<file path="config.mk">
export PLATFORM = asap7
export DESIGN_NAME = pipeline_sequencer
export DESIGN_NICKNAME = d
export VERILOG_FILES = /design/src/rtl/pipeline_sequencer.sv
export SDC_FILE = /design/constraint.sdc
export NUM_CORES = 1
export LEC_CHECK = 0
export ABC_AREA = 1
export BUFFER_PORTS_ARGS = -buffer_cell BUFx2_ASAP7_75t_R
export CORE_AREA = 1 1 10 10.2
export CORNER = BC
export DETAILED_ROUTE_END_ITERATION = 16
export DIE_AREA = 0 0 11 11.2
export MAX_ROUTING_LAYER = M5
export PLACE_DENSITY = 0.82
export SYNTH_ARGS = -nofsm -noshare
export SYNTH_HDL_FRONTEND = slang
export SYNTH_SLANG_ARGS = --single-unit
</file>
<file path="constraint.sdc">
# times in ps, capacitances in fF
create_clock -name in_clk -period 200 [get_ports in_clk]
set_input_delay 40 -clock in_clk [delete_from_list [all_inputs] [get_ports in_clk]]
set_output_delay 40 -clock in_clk [all_outputs]
set_load 5 [all_outputs]
</file>
<file path="src/rtl/pipeline_sequencer.sv">
// Run/step/halt controller: turns debug commands into the global pipeline enable and drains
// the pipeline behind a HALT seen in ID before freezing.
module pipeline_sequencer #(
    parameter int unsigned NB_count    = 32,
    parameter int unsigned N_DRAIN     = 3,
    parameter logic [5:0]  HALT_OPCODE = 6'b111111
) (
    input  logic                in_clk,
    input  logic                in_reset,
    input  logic                in_cmd_valid,
    input  logic [1:0]          in_cmd,
    output logic                out_cmd_ready,
    input  logic [5:0]          in_opcode,
    output logic                out_enable,
    output logic                out_flush_ifid,
    output logic [NB_count-1:0] out_cycle_count,
    output logic [2:0]          out_state,
    output logic                out_done
);

    typedef enum logic [2:0] {
        StIdle   = 3'd0,
        StRun    = 3'd1,
        StStep   = 3'd2,
        StDrain  = 3'd3,
        StHalted = 3'd4
    } state_e;

    localparam logic [1:0] CmdRun  = 2'b01;
    localparam logic [1:0] CmdStep = 2'b10;
    localparam logic [1:0] CmdStop = 2'b11;

    // Wide enough to hold N_DRAIN, and at least one bit when N_DRAIN is 0.
    localparam int unsigned DW = $clog2(N_DRAIN + 2);
    localparam logic [DW-1:0]       DrainOne = 1;
    localparam logic [DW-1:0]       DrainLoad = N_DRAIN[DW-1:0];
    localparam logic [NB_count-1:0] CountOne = 1;

    state_e        state;
    logic [DW-1:0] drain_cnt;
    logic          cmd_accept;
    logic          halt_seen;

    assign out_cmd_ready = (state == StIdle) || (state == StRun) || (state == StHalted);
    assign cmd_accept    = in_cmd_valid && out_cmd_ready;
    assign halt_seen     = (in_opcode == HALT_OPCODE);
    assign out_state     = state;

    always_ff @(posedge in_clk) begin
        if (in_reset) begin
            state           <= StIdle;
            drain_cnt       <= '0;
            out_enable      <= 1'b0;
            out_flush_ifid  <= 1'b0;
            out_cycle_count <= '0;
            out_done        <= 1'b0;
        end else begin
            if (out_enable && (out_cycle_count != '1)) begin
                out_cycle_count <= out_cycle_count + CountOne;
            end
            out_done       <= 1'b0;
            out_flush_ifid <= 1'b0;

            unique case (state)
                StIdle: begin
                    if (cmd_accept && (in_cmd == CmdRun)) begin
                        state      <= StRun;
                        out_enable <= 1'b1;
                    end else if (cmd_accept && (in_cmd == CmdStep)) begin
                        state      <= StStep;
                        out_enable <= 1'b1;
                    end
                end
                StRun, StStep: begin
                    // HALT wins over a STOP presented in the same cycle.
                    if (halt_seen) begin
                        if (N_DRAIN == 0) begin
                            state      <= StHalted;
                            out_enable <= 1'b0;
                            out_done   <= 1'b1;
                        end else begin
                            state          <= StDrain;
                            out_enable     <= 1'b1;
                            out_flush_ifid <= 1'b1;
                            drain_cnt      <= DrainLoad;
                        end
                    end else if ((state == StStep) || (cmd_accept && (in_cmd == CmdStop))) begin
                        state      <= StIdle;
                        out_enable <= 1'b0;
                    end
                end
                StDrain: begin
                    drain_cnt <= drain_cnt - DrainOne;
                    if (drain_cnt == DrainOne) begin
                        state      <= StHalted;
                        out_enable <= 1'b0;
                        out_done   <= 1'b1;
                    end else begin
                        out_flush_ifid <= 1'b1;
                    end
                end
                StHalted: begin
                    // Leaving HALTED flushes IF/ID once so a fresh fetch starts clean.
                    if (cmd_accept && (in_cmd == CmdStop)) begin
                        state          <= StIdle;
                        out_flush_ifid <= 1'b1;
                    end
                end
                default: begin
                    state      <= StIdle;
                    out_enable <= 1'b0;
                end
            endcase
        end
    end

endmodule

</file>
* Yosys cells after proc, flatten, opt, wreduce, memory -nomap -nowiden
Cells that the tools add are included.
Storage, ports and cells: bits in registers 41, bits of input ports 11, output and inout bits 39, logic and storage cells 60
Operators by class: $add $sub $neg 2, equal/unequal tests 15, muxes and demuxes 20, bitwise logic cells 2, reduce and logical (&&, ||, !) cells 15
Operator list (number):
- $add 32x1->32 const B | 1
- $ne 32x32->1 const B | 1
- $mux 3 | 7
- $pmux 3 s4 | 1
- $mux 1 | 9
- $reduce_and 4->1 | 2
- $eq 3x1->1 const B | 2
- $eq 3x2->1 const B | 2
- $eq 6x6->1 const B | 1
- $pmux 3 s2 | 1
- $logic_and 1x1->1 | 5
- $eq 2x2->1 const B | 2
- $ne 2x2->1 const B | 2
- $pmux 1 s4 | 1
- $reduce_or 2->1 | 2
- $eq 3x3->1 const B | 1
- $logic_not 3->1 | 1
- $logic_or 1x1->1 | 3
- $ne 3x1->1 const B | 1
- $ne 3x3->1 const B | 1
- $pmux 1 s3 | 1
- $sub 3x1->3 const B | 1
- $eq 2x1->1 const B | 1
- $ne 2x1->1 const B | 1
- 3 further kinds | 4

* Longest topological paths before layout
Gate-level depths: netlist of run 1.
depth in word-level cells 9, gate-level depth with buffers 11, gate-level depth less buffers 9

* Least setup slack after synthesis of run 1
No wires, ideal clock.
path kind reg2reg, start register out_cycle_count[0], end register out_cycle_count[28], library setup time 15.1 ps, arrival time 206.8 ps, data required time 184.9 ps, setup slack -21.9 ps, cell stages (with the launch flop) 10, path buffers 0, clock period less this slack 221.9 ps, cells stage by stage DFFHQNx1 -> NOR2x2 -> NAND2x2 -> NOR2x2 -> NAND2x2 -> INVx4 -> AOI21x1 -> INVx5 -> AO21x2 -> NOR2x2
On the way: longest elaborated chain between the ends 2, elaborated cells between the ends (all ways) 3, classes of those cells add/sub: 1; eq/ne: 1; reduce/logical: 1
Ends and longest elaborated chain:
- from (decl) | line 16 | output logic [NB_count-1:0] out_cycle_count,
- from (signal assigned) | line 59 | out_cycle_count <= out_cycle_count + CountOne;
- parallel branches: the longest is 2 deep, another holds $add 32x1->32
Several ways; the timed one is not identified. A chain may end at the register's enable or synchronous reset.

* Worst setup path in the final report of run 1
start register out_cycle_count[25], end register out_cycle_count[10]
On the way: longest elaborated chain between the ends 2
Ends and longest elaborated chain:
- $ne 32x32->1 | line 58 | if (out_enable && (out_cycle_count != '1)) begin
- $logic_and 1x1->1 | line 58
No other way between the ends.

==> out/metrics.cfg, run 1 <==
[power_and_ir_drop]
ir_drop_mv = 3.53
pwr_density_cell_nw_per_um2 = 14100
p_leak_nw = 35.3
p_sw_w = 0.000250
combPwrFrac = 0.301
power_w = 0.000724
clockPowerShare = 0.220
switching_share = 0.345
pwr-share-seq = 0.479
intPower_w = 0.000474

[cts]
cts_tree = built
cts-root-buf = BUFx2
hold_buffers = 0
cts_made_buffers = 5
cts_max_level = 2
clk_pin_slew_ps = 29
numClockSinks = 41
clk_path_buf_depth = 2
clock_latency_ps = 40

[die]
ios = 50
coreArea_um2 = 79.9
die_w_um = 11
initial_core_util = 0.505
die_area_um2 = 123
die_h_um = 11.2
rows = 33

[sta]
fin_ws_ps = -2.60
finalSetupViolCount = 6
worst_pin_slew_ps = 64.3
fin_crit_sh = 1.01
period_needed_ps = 203
fmax_mhz = 4940
slew_violations = 0
finalSetupTns_ps = -9.15
rsz0062_at_grt = yes
holdWs_ps = 34.3
timing.slew.headroom = 0.799
finalHoldViolCount = 0
finalClockSkew_ps = 3.89

[critical_path]
ff2ff_setup_slack_ps = -3
crit_slowest_cell = DFFHQNx1
cp_num_cells = 9
worst_setup_path_start_kind = flop
cp-end-kind = flop
reg2reg_from = out_cycle_count[25]
endpoint = out_cycle_count[10]
cp_common_cell = NOR2x1
critPathMaxStageDelay_ps = 44
crit_chain = NOR2x1 > NAND2x1 > NOR2x1 > NAND2x1 > NOR2x1 > NAND2x2 > INVx3 > OA21x2 > NOR2x1
critical_path.top_delay_family = simple AND/OR/NAND/NOR gates
critPathBufInv = 1
crit_required_ps = 232
worstSetupPathType = reg2reg
crit_path_max_fanout = 12
crit_path_start = out_cycle_count[25]
rr_worst_depth = 9
critPathArrivalTime_ps = 235
r2r-end = out_cycle_count[10]

[final_layout]
nFillCells = 439
final_nets = 463
drive_gt1_frac = 0.395
antennaDiodeCount = 0
multiInputGateArea_um2 = 25.3
stdcell_area_um2 = 51.2
area.sequential_um2 = 12.0
synthToLayoutAreaGrowth_pct = 26.9

[worst_hold_path]
min_path_type = in2reg

[drt]
drc = 0
drt_iter0_markers = 82
antenna_left = 0
vias = 3117
vias_per_cell = 6.01
wl_per_cell_um = 1.51
drt_first_pass_iters = 2
wl_um = 783

[logic_synthesis]
yosys_warnings = 1
ys_seq_area_frac = 0.297
synth_cells = 350
synth_top_area_share = 0.297
netlist-cell-type-count = 28
avgSynthCellArea_um2 = 0.115
synthFlopType = DFFHQNx1
ys_ff_latch = 41
yosys.area.top_type = DFFHQNx1
syn-num-nets = 361
syn-cell-area_um2 = 40.3
async_flop_share = 0
ys_top_cells_by_area = DFFHQNx1 30%, NOR2x1 12%, NAND2x1 10%

[placed_design]
place_area_um2 = 50.0
port_buffers = 49
post-dp-hpwl_um = 650
gp_congestion = 0.644

[grt]
grt_max_degree = 22
grt_usage = 0.106
grt_pass1_vias = 3142
grt_pass1_wl_um = 1330
overflow = 0

[job]
maxCapViolCount = 0

[outcome]
failed_checks = negative setup slack
status = complete, but fails checks

layer usage:
layer / wire [µm] / vias to the layer above / GRT usage
M1: - / 1302 / -
M2: 287 / 1645 / 0.166
M7: 0 / - / -
M5: 31 / 0 / 0.0258
M4: 54 / 36 / 0.0211
M3: 410 / 134 / 0.180
M6: 0 / 0 / -
flip-flops by register name (all words and copies together), names as in the netlist:
signal,cells
out_enable,1
out_done,1
out_cycle_count,32
out_flush_ifid,1
out_state,3
drain_cnt,3
kinds of logic after synthesis:
| kind of cell | after synthesis | synth area share |
|---|---|---|
| xor+xnor | 3 | 0.0119 |
| simple gates | 164 | 0.400 |
| buf+inv | 68 | 0.0868 |
| flops | 41 | 0.297 |
| compound gates | 74 | 0.205 |
worst min-delay path: cells and delay by family:
family / cells / cell delay (ps)
buf+inv: 2 / 33
compound gates: 1 / 11
metrics by stage:
step / cells / setup slack [ps] / util
2_1_floorplan: 350 / -12.3 / -
3_5_place_dp: 509 / -4.45 / 0.626
3_3_place_gp: 509 / 1.34 / 0.626
6_report: 519 / -2.60 / 0.641
4_1_cts: 517 / 0.211 / 0.634
5_1_grt: 519 / -10.8 / 0.641
cells in the final DEF, fill, tap and decap left out, types with 7 or more instances in the layout:
cell type  synthesis  routed
BUFx3              3      52
OAI21x1           17      17
OA21x2            16      16
NAND3x1           13      13
NAND2x1           47      42
INVx1             54      54
BUFx2              5      55
AND2x2            25      23
NAND2x2            3       8
NOR2x1            53      52
AOI21x1           24      24
DFFHQNx1          41      38
AND3x1             7       7
AO21x1            12      12
layout make-up:
class | instances | area share
multi-input combinational | 241 | 0.495
sequential | 41 | 0.234
tap | 66 | 0.0376
clock inverter | 1 | 0.00142
clock buffer | 7 | 0.0108
timing repair buffer | 104 | 0.167
inverter | 59 | 0.0536
power groups by stage:
stage / logic [W] / clock network [W] / registers, W
floorplan: 0.000159 / 0 / 0.000352
global placement: 0.000212 / 0 / 0.000355
detailed placement: 0.000215 / 0 / 0.000355
CTS: 0.000215 / 0.000160 / 0.000342
global route: 0.000227 / 0.000169 / 0.000348
finish: 0.000218 / 0.000159 / 0.000346
synth_stat cells (all sizes together), types with 4 or more instances:
cell type	instances
INV	59
OA21	16
AND2	25
NOR3	4
BUF	9
NAND2	50
NOR2	57
NAND3	13
OAI21	17
AOI21	24
AOI211	4
AND3	7
DFFHQN	41
AO21	13
timing repair:
item,4_1_cts,5_1_grt
setup buffers,0,2
pin swaps,0,6
setup endpoints to repair,7,27
gates resized for setup,1,8
worst min-delay path by stage:
stage,endpoint,depth (start not counted),startpoint,slack [ps]
floorplan,out_cycle_count[6],1,out_cycle_count[6],38
global placement,out_cycle_count[31],1,out_cycle_count[31],40
detailed placement,out_cycle_count[31],1,out_cycle_count[31],41
CTS,drain_cnt[0],3,in_reset,34
global route,out_cycle_count[18],3,in_reset,35
finish,out_cycle_count[18],3,in_reset,34
Note: power is estimated with default switching activity, not from simulation.
==> inputs of run 2 (changes only) <==
--- a/config.mk
+++ b/config.mk
@@ -7,12 +7,12 @@
 export LEC_CHECK = 0
 export ABC_AREA = 1
 export BUFFER_PORTS_ARGS = -buffer_cell BUFx2_ASAP7_75t_R
-export CORE_AREA = 1 1 10 10.2
+export CORE_AREA = 1 1 10.1 10.3
 export CORNER = BC
 export DETAILED_ROUTE_END_ITERATION = 16
-export DIE_AREA = 0 0 11 11.2
+export DIE_AREA = 0 0 11.1 11.3
 export MAX_ROUTING_LAYER = M5
-export PLACE_DENSITY = 0.82
+export PLACE_DENSITY = 0.81
 export SYNTH_ARGS = -nofsm -noshare
 export SYNTH_HDL_FRONTEND = slang
 export SYNTH_SLANG_ARGS = --single-unit
==> run 2 against run 1 <==
Via count fell by 0.26%. Worst setup slack gained 0.61 ps. Core utilization is 1.1 points lower. Maximum frequency rose by 0.30%. Sequential power decreased by 1%. Combinational power up 3%. Final cell count increased by 2.3%. Sequential share of layout area fell by 0.57 points. Clock power is 74% higher. First-iteration DRC count fell by 50%. Die area rose by 1.8%. The run still ends with negative setup slack unresolved. Highest routed layer unchanged. Largest power group unchanged.
==> out/metrics.cfg, run 2 (same netlist as run 1, synthesis figures left out) <==
[final_layout]
final_nets = 473  ; was 463
drive_gt1_frac = 0.404  ; was 0.395
antennaDiodeCount = 0  ; unchanged
mostFrequentLayoutCell = BUFx3  ; was BUFx2
largest_reg_flops = 32  ; unchanged
final_cell_mix = 59 x BUFx3, 55 x BUFx2, 53 x INVx1, 53 x NOR2x1, 45 x NAND2x1  ; was 55 x BUFx2, 54 x INVx1, 52 x NOR2x1, 52 x BUFx3, 42 x NAND2x1
postLayoutCoreUtil = 0.630  ; was 0.641
top_register = out_cycle_count  ; unchanged
synthToLayoutAreaGrowth_pct = 30.1  ; was 26.9%

[sta]
holdWs_ps = 33.9  ; was 34.3 ps
fin_crit_sh = 1.01  ; about the same
finalSetupTns_ps = -2.40  ; was -9.15 ps
fin_ws_ps = -1.99  ; was -2.60 ps
slew_violations = 0  ; unchanged
finalSetupViolCount = 3  ; was 6
worst_pin_slew_ps = 71.5  ; was 64.3 ps
finalHoldViolCount = 0  ; unchanged
timing.slew.headroom = 0.777  ; was 0.799
fmax_mhz = 4950  ; was 4940 MHz
rsz0062_at_grt = yes  ; unchanged
period_needed_ps = 202  ; was 203 ps
finalClockSkew_ps = 4.42  ; was 3.89 ps

[drt]
drt_iter0_markers = 41  ; was 82
wl_um = 787  ; was 783 µm
vias_per_cell = 5.85  ; was 6.01
drc = 0  ; unchanged
drt_first_pass_iters = 4  ; was 2
wl_per_cell_um = 1.48  ; was 1.51 µm
vias = 3109  ; was 3117
antenna_left = 0  ; unchanged

[critical_path]
ff2ff_setup_slack_ps = -2  ; was -3 ps
cp_common_cell = NOR2x1  ; unchanged
cp-end-kind = flop  ; unchanged
reg2reg_from = out_cycle_count[25]  ; unchanged
r2r-end = out_cycle_count[30]  ; was out_cycle_count[10]
crit_path_max_fanout = 5  ; was 12
worstSetupPathType = reg2reg  ; unchanged
crit_chain = NOR2x1 > NAND2x1 > NOR2x1 > NAND2x1 > NOR2x1 > NAND2x2 > BUFx6f > BUFx6f > NAND2x2 > AND2x2 > NOR2x1  ; was NOR2x1 > NAND2x1 > NOR2x1 > NAND2x1 > NOR2x1 > NAND2x2 > INVx3 > OA21x2 > NOR2x1
crit_required_ps = 234  ; was 232 ps
crit_slowest_cell = DFFHQNx1  ; unchanged
critPathArrivalTime_ps = 236  ; was 235 ps
rr_worst_depth = 11  ; was 9
worst_setup_path_start_kind = flop  ; unchanged
critPathMaxStageDelay_ps = 45  ; was 44 ps

[placed_design]
gp_congestion = 0.612  ; was 0.644
port_buffers = 49  ; unchanged
post-dp-hpwl_um = 639  ; was 650 µm

[grt]
busiest_layer = M3  ; unchanged
overflow = 0  ; unchanged
grtUsagem3 = 0.183  ; was 0.180
m2_usage = 0.162  ; was 0.166
use_m4 = 0.0223  ; was 0.0211
grt_pass1_vias = 3104  ; was 3142
grt_usage = 0.105  ; was 0.106
grt_max_degree = 22  ; unchanged
grt_pass1_wl_um = 1320  ; was 1330 µm

[power_and_ir_drop]
pwr_density_cell_nw_per_um2 = 16100  ; was 14100 nW/µm²
p_leak_nw = 37.0  ; was 35.3 nW
ir_drop_mv = 6.47  ; was 3.53 mV

[die]
coreArea_um2 = 83.3  ; was 79.9 µm²
die_h_um = 11.3  ; was 11.2 µm
initial_core_util = 0.484  ; was 0.505
die_w_um = 11.1  ; was 11 µm
die_area_um2 = 125  ; was 123 µm²
rows = 34  ; was 33
ios = 50  ; unchanged

[worst_hold_path]
whs_endpoint = out_state[2]  ; was out_cycle_count[18]
min_path_cells = 3  ; unchanged
min_path_type = in2reg  ; unchanged
holdCritStartpoint = in_reset  ; unchanged

[cts]
clock_latency_ps = 41  ; was 40 ps
cts_made_buffers = 5  ; unchanged
cts-root-buf = BUFx2  ; unchanged
cts_tree = built  ; unchanged
cts_max_level = 2  ; unchanged
clk_pin_slew_ps = 30  ; was 29 ps
numClockSinks = 41  ; unchanged
clk_path_buf_depth = 2  ; unchanged

[job]
maxCapViolCount = 0  ; unchanged

[outcome]
failed_checks = negative setup slack  ; unchanged
status = complete, but fails checks  ; unchanged

run 2: layer usage:
metal  wire length (µm)  up-vias
M7                    0        -
M6                    0        0
M5                   27        0
M4                   52       31
M3                  411      131
M2                  295     1625
M1                    -     1322
run 2: layout make-up:
type / instances / area, µm²
clock buffer: 8 / 1.27
multi-input combinational: 241 / 25.0
tap: 68 / 1.98
sequential: 41 / 12.0
timing repair buffer: 114 / 9.48
fill: 438 / 30.8
inverter: 59 / 2.74
run 2: repair_timing:
| item | in CTS | in global routing |
|---|---|---|
| resized for setup | 2 | 4 |
| setup buffers | 6 | 8 |
| gates cloned | 1 | 0 |
| hold buffers | 0 | 0 |
| setup endpoints to repair | 3 | 26 |
| pin swaps | 5 | 7 |
run 2: metrics by stage:
stage / setup WS [ps] / total power, W / cell area [µm²] / instances
detailed placement: 0.688 / 0.000560 / 49.7 / 508
floorplan: -12.3 / 0.000511 / 40.5 / 350
global route: -9.24 / 0.000865 / 52.5 / 531
finish: -1.99 / 0.000843 / 52.5 / 531
global placement: 3.42 / 0.000557 / 49.7 / 508
CTS: -0.535 / 0.000828 / 51.7 / 523
run 2: critical path: cells and delay by family, from the launching register on:
kind | cells | cell delay [ps]
buffers and inverters | 2 | 31
flip-flops | 1 | 45
AND/OR/NAND/NOR | 9 | 117
run 2: power breakdown:
part | internal (W) | total (W) | switching [W] | leakage, nW
sequential | 0.000328 | 0.000341 | 0.0000138 | 6.87
clock | 0.000168 | 0.000277 | 0.000109 | 1.13
combinational | 0.0000956 | 0.000224 | 0.000129 | 29.0
run 2: worst max path at each step:
stage                   startpoint                   to  slack (ps)  depth (start not counted)
6_report       out_cycle_count[25]  out_cycle_count[30]          -2                         11
5_1_grt        out_cycle_count[27]  out_cycle_count[30]          -9                         11
4_1_cts        out_cycle_count[25]  out_cycle_count[30]        -0.5                         11
3_5_place_dp   out_cycle_count[25]  out_cycle_count[20]         0.7                         10
3_3_place_gp   out_cycle_count[16]  out_cycle_count[17]           3                          9
2_1_floorplan   out_cycle_count[0]  out_cycle_count[28]         -12                          9
==> inputs of run 3 (changes only) <==
--- a/config.mk
+++ b/config.mk
@@ -12,7 +12,7 @@
 export DETAILED_ROUTE_END_ITERATION = 16
 export DIE_AREA = 0 0 11.1 11.3
 export MAX_ROUTING_LAYER = M5
-export PLACE_DENSITY = 0.81
+export PLACE_DENSITY = 0.78
 export SYNTH_ARGS = -nofsm -noshare
 export SYNTH_HDL_FRONTEND = slang
 export SYNTH_SLANG_ARGS = --single-unit
==> constraint.sdc (replaced) <==
# times in ps, capacitances in fF
create_clock -name in_clk -period 190 [get_ports in_clk]
set_input_delay 38 -clock in_clk [delete_from_list [all_inputs] [get_ports in_clk]]
set_output_delay 38 -clock in_clk [all_outputs]
set_load 5 [all_outputs]
==> run 3 against run 2 <==
Core utilization rose by 4.4 points. Flip-flop and latch count did not move. Register-to-register slack lost 6 ps. Global-route usage increased by 0.86 points. First-iteration DRC count down 41%. Sequential share of layout area fell by 1.4 points. The flow still finishes with violations (negative setup slack). Critical path type unchanged. Largest cell class unchanged. Critical endpoint is now out_cycle_count[1].
==> out/metrics.cfg, run 3 (same netlist as run 1, synthesis figures left out) <==
[critical_path]
crit_path_start = out_cycle_count[24]  ; was out_cycle_count[25]
crit_required_ps = 217  ; was 234 ps
worst_setup_path_start_kind = flop  ; unchanged
worstSetupPathType = reg2reg  ; unchanged
reg2reg_from = out_cycle_count[24]  ; was out_cycle_count[25]
critPathArrivalTime_ps = 225  ; was 236 ps
crit_path_max_fanout = 6  ; was 5
cp-end-kind = flop  ; unchanged

[sta]
finalSetupTns_ps = -97.6  ; was -2.40 ps
finalClockSkew_ps = 3.93  ; was 4.42 ps
rsz0062_at_grt = yes  ; unchanged
fmax_mhz = 5060  ; was 4950 MHz
fin_ws_ps = -7.72  ; was -1.99 ps
timing.slew.headroom = 0.804  ; was 0.777
slew_violations = 0  ; unchanged
finalSetupViolCount = 26  ; was 3
worst_pin_slew_ps = 62.7  ; was 71.5 ps
fin_crit_sh = 1.04  ; was 1.01
finalHoldViolCount = 0  ; unchanged
period_needed_ps = 198  ; was 202 ps

[cts]
cts_made_buffers = 5  ; unchanged
numClockSinks = 41  ; unchanged
clock_latency_ps = 40  ; was 41 ps
cts_tree = built  ; unchanged
hold_buffers = 0  ; unchanged
clk_pin_slew_ps = 28  ; was 30 ps
cts-root-buf = BUFx2  ; unchanged
cts_max_level = 2  ; unchanged
clk_path_buf_depth = 2  ; unchanged

[final_layout]
postLayoutCoreUtil = 0.674  ; was 0.630
final_nets = 506  ; was 473
mostFrequentLayoutCell = BUFx3  ; unchanged
drive_gt1_frac = 0.480  ; was 0.404
synthToLayoutAreaGrowth_pct = 39.2  ; was 30.1%
top_register = out_cycle_count  ; unchanged
antennaDiodeCount = 0  ; unchanged
final_cell_mix = 90 x BUFx3, 55 x BUFx2, 51 x NOR2x1  ; was 59 x BUFx3, 55 x BUFx2, 53 x INVx1, 53 x NOR2x1, 45 x NAND2x1
nFillCells = 449  ; was 438
stdcell_area_um2 = 56.1  ; was 52.5 µm²
largest_reg_flops = 32  ; unchanged

[drt]
vias = 3273  ; was 3109
drt_first_pass_iters = 4  ; unchanged
antenna_left = 0  ; unchanged
drt_iter0_markers = 24  ; was 41
vias_per_cell = 5.80  ; was 5.85
wl_per_cell_um = 1.52  ; was 1.48 µm
drc = 0  ; unchanged
wl_um = 859  ; was 787 µm

[placed_design]
port_buffers = 49  ; unchanged
place_area_um2 = 52.6  ; was 49.7 µm²
post-dp-hpwl_um = 665  ; was 639 µm
gp_congestion = 0.618  ; was 0.612

[worst_hold_path]
min_path_type = in2reg  ; unchanged
holdCritStartpoint = in_reset  ; unchanged

[job]
maxCapViolCount = 0  ; unchanged

[power_and_ir_drop]
pwr-share-seq = 0.449  ; was 0.405
clockPowerShare = 0.212  ; was 0.329
p_leak_nw = 42.1  ; was 37.0 nW
combPwrFrac = 0.339  ; was 0.266
intPower_w = 0.000530  ; was 0.000592 W
switching_share = 0.339  ; was 0.298
p_sw_w = 0.000271  ; was 0.000251 W
ir_drop_mv = 4.94  ; was 6.47 mV
pwr_density_cell_nw_per_um2 = 14300  ; was 16100 nW/µm²

[grt]
grt_pass1_vias = 3283  ; was 3104
grt_pass1_wl_um = 1420  ; was 1320 µm
grt_max_degree = 22  ; unchanged
overflow = 0  ; unchanged
grt_usage = 0.114  ; was 0.105

[outcome]
status = complete, but fails checks  ; unchanged
failed_checks = negative setup slack  ; unchanged

[die]
die_area_um2 = 125  ; unchanged
die_h_um = 11.3  ; unchanged
coreArea_um2 = 83.3  ; unchanged
die_w_um = 11.1  ; unchanged
initial_core_util = 0.484  ; unchanged
ios = 50  ; unchanged
rows = 34  ; unchanged

run 3: what timing repair did:
item                                    in CTS  in global routing
gates resized for setup                     16                 10
endpoints found under the setup margin      26                 34
pin swaps                                   15                 26
gates cloned                                 1                  0
setup buffers                               11                  9
run 3: area by class of cell:
class	count	area, µm²	share of cell area
Multi-Input combinational cell	241	26.0	0.464
Tap cell	68	1.98	0.0353
Inverter	59	2.83	0.0504
Sequential cell	41	12.0	0.214
Timing Repair Buffer	147	12.6	0.225
Clock buffer	8	0.627	0.0112
run 3: power by group through the flow:
| stage | clock network, W | logic, W | registers, W |
|---|---|---|---|
| 2_1_floorplan | 0 | 0.000170 | 0.000370 |
| 3_3_place_gp | 0 | 0.000228 | 0.000374 |
| 5_1_grt | 0.000182 | 0.000283 | 0.000361 |
| 6_report | 0.000170 | 0.000272 | 0.000360 |
| 3_5_place_dp | 0 | 0.000232 | 0.000374 |
| 4_1_cts | 0.000171 | 0.000246 | 0.000359 |
run 3: metal layers:
layer | wire length, µm | GRT usage
M2 | 297 | 0.176
M3 | 459 | 0.195
M4 | 69 | 0.0210
M5 | 33 | 0.0290
M6 | 0 | -
M7 | 0 | -
run 3: through the flow:
step | total power, W | worst slack [ps] | hold WS (ps) | cells
2_1_floorplan | 0.000540 | -22.0 | 38.0 | 350
3_3_place_gp | 0.000601 | -3.44 | 47.1 | 535
3_5_place_dp | 0.000606 | -7.12 | 47.4 | 535
4_1_cts | 0.000776 | -4.53 | 32.2 | 555
5_1_grt | 0.000825 | -15.5 | 32.3 | 564
6_report | 0.000802 | -7.72 | 32.6 | 564
run 3: worst max-delay path, cell delays in order (launching register included):
cell	delay (ps)
DFFHQNx1	44
NOR2x1	14
NAND2x1	13
NOR2x1	11
NAND2x1	14
NOR2x1	17
AOI21x1	28
BUFx3	22
NOR2x1	9
AOI211x1	11
run 3: final timing paths:
| kind | endpoint | slack (ps) | cells past startpoint |
|---|---|---|---|
| worst max-delay path | out_cycle_count[1] | -8 | 9 |
| worst min-delay path | out_cycle_count[31] | 33 | 3 |
| worst max register to register | out_cycle_count[1] | -8 | 9 |
| worst min register to register | out_cycle_count[6] | 48 | 2 |
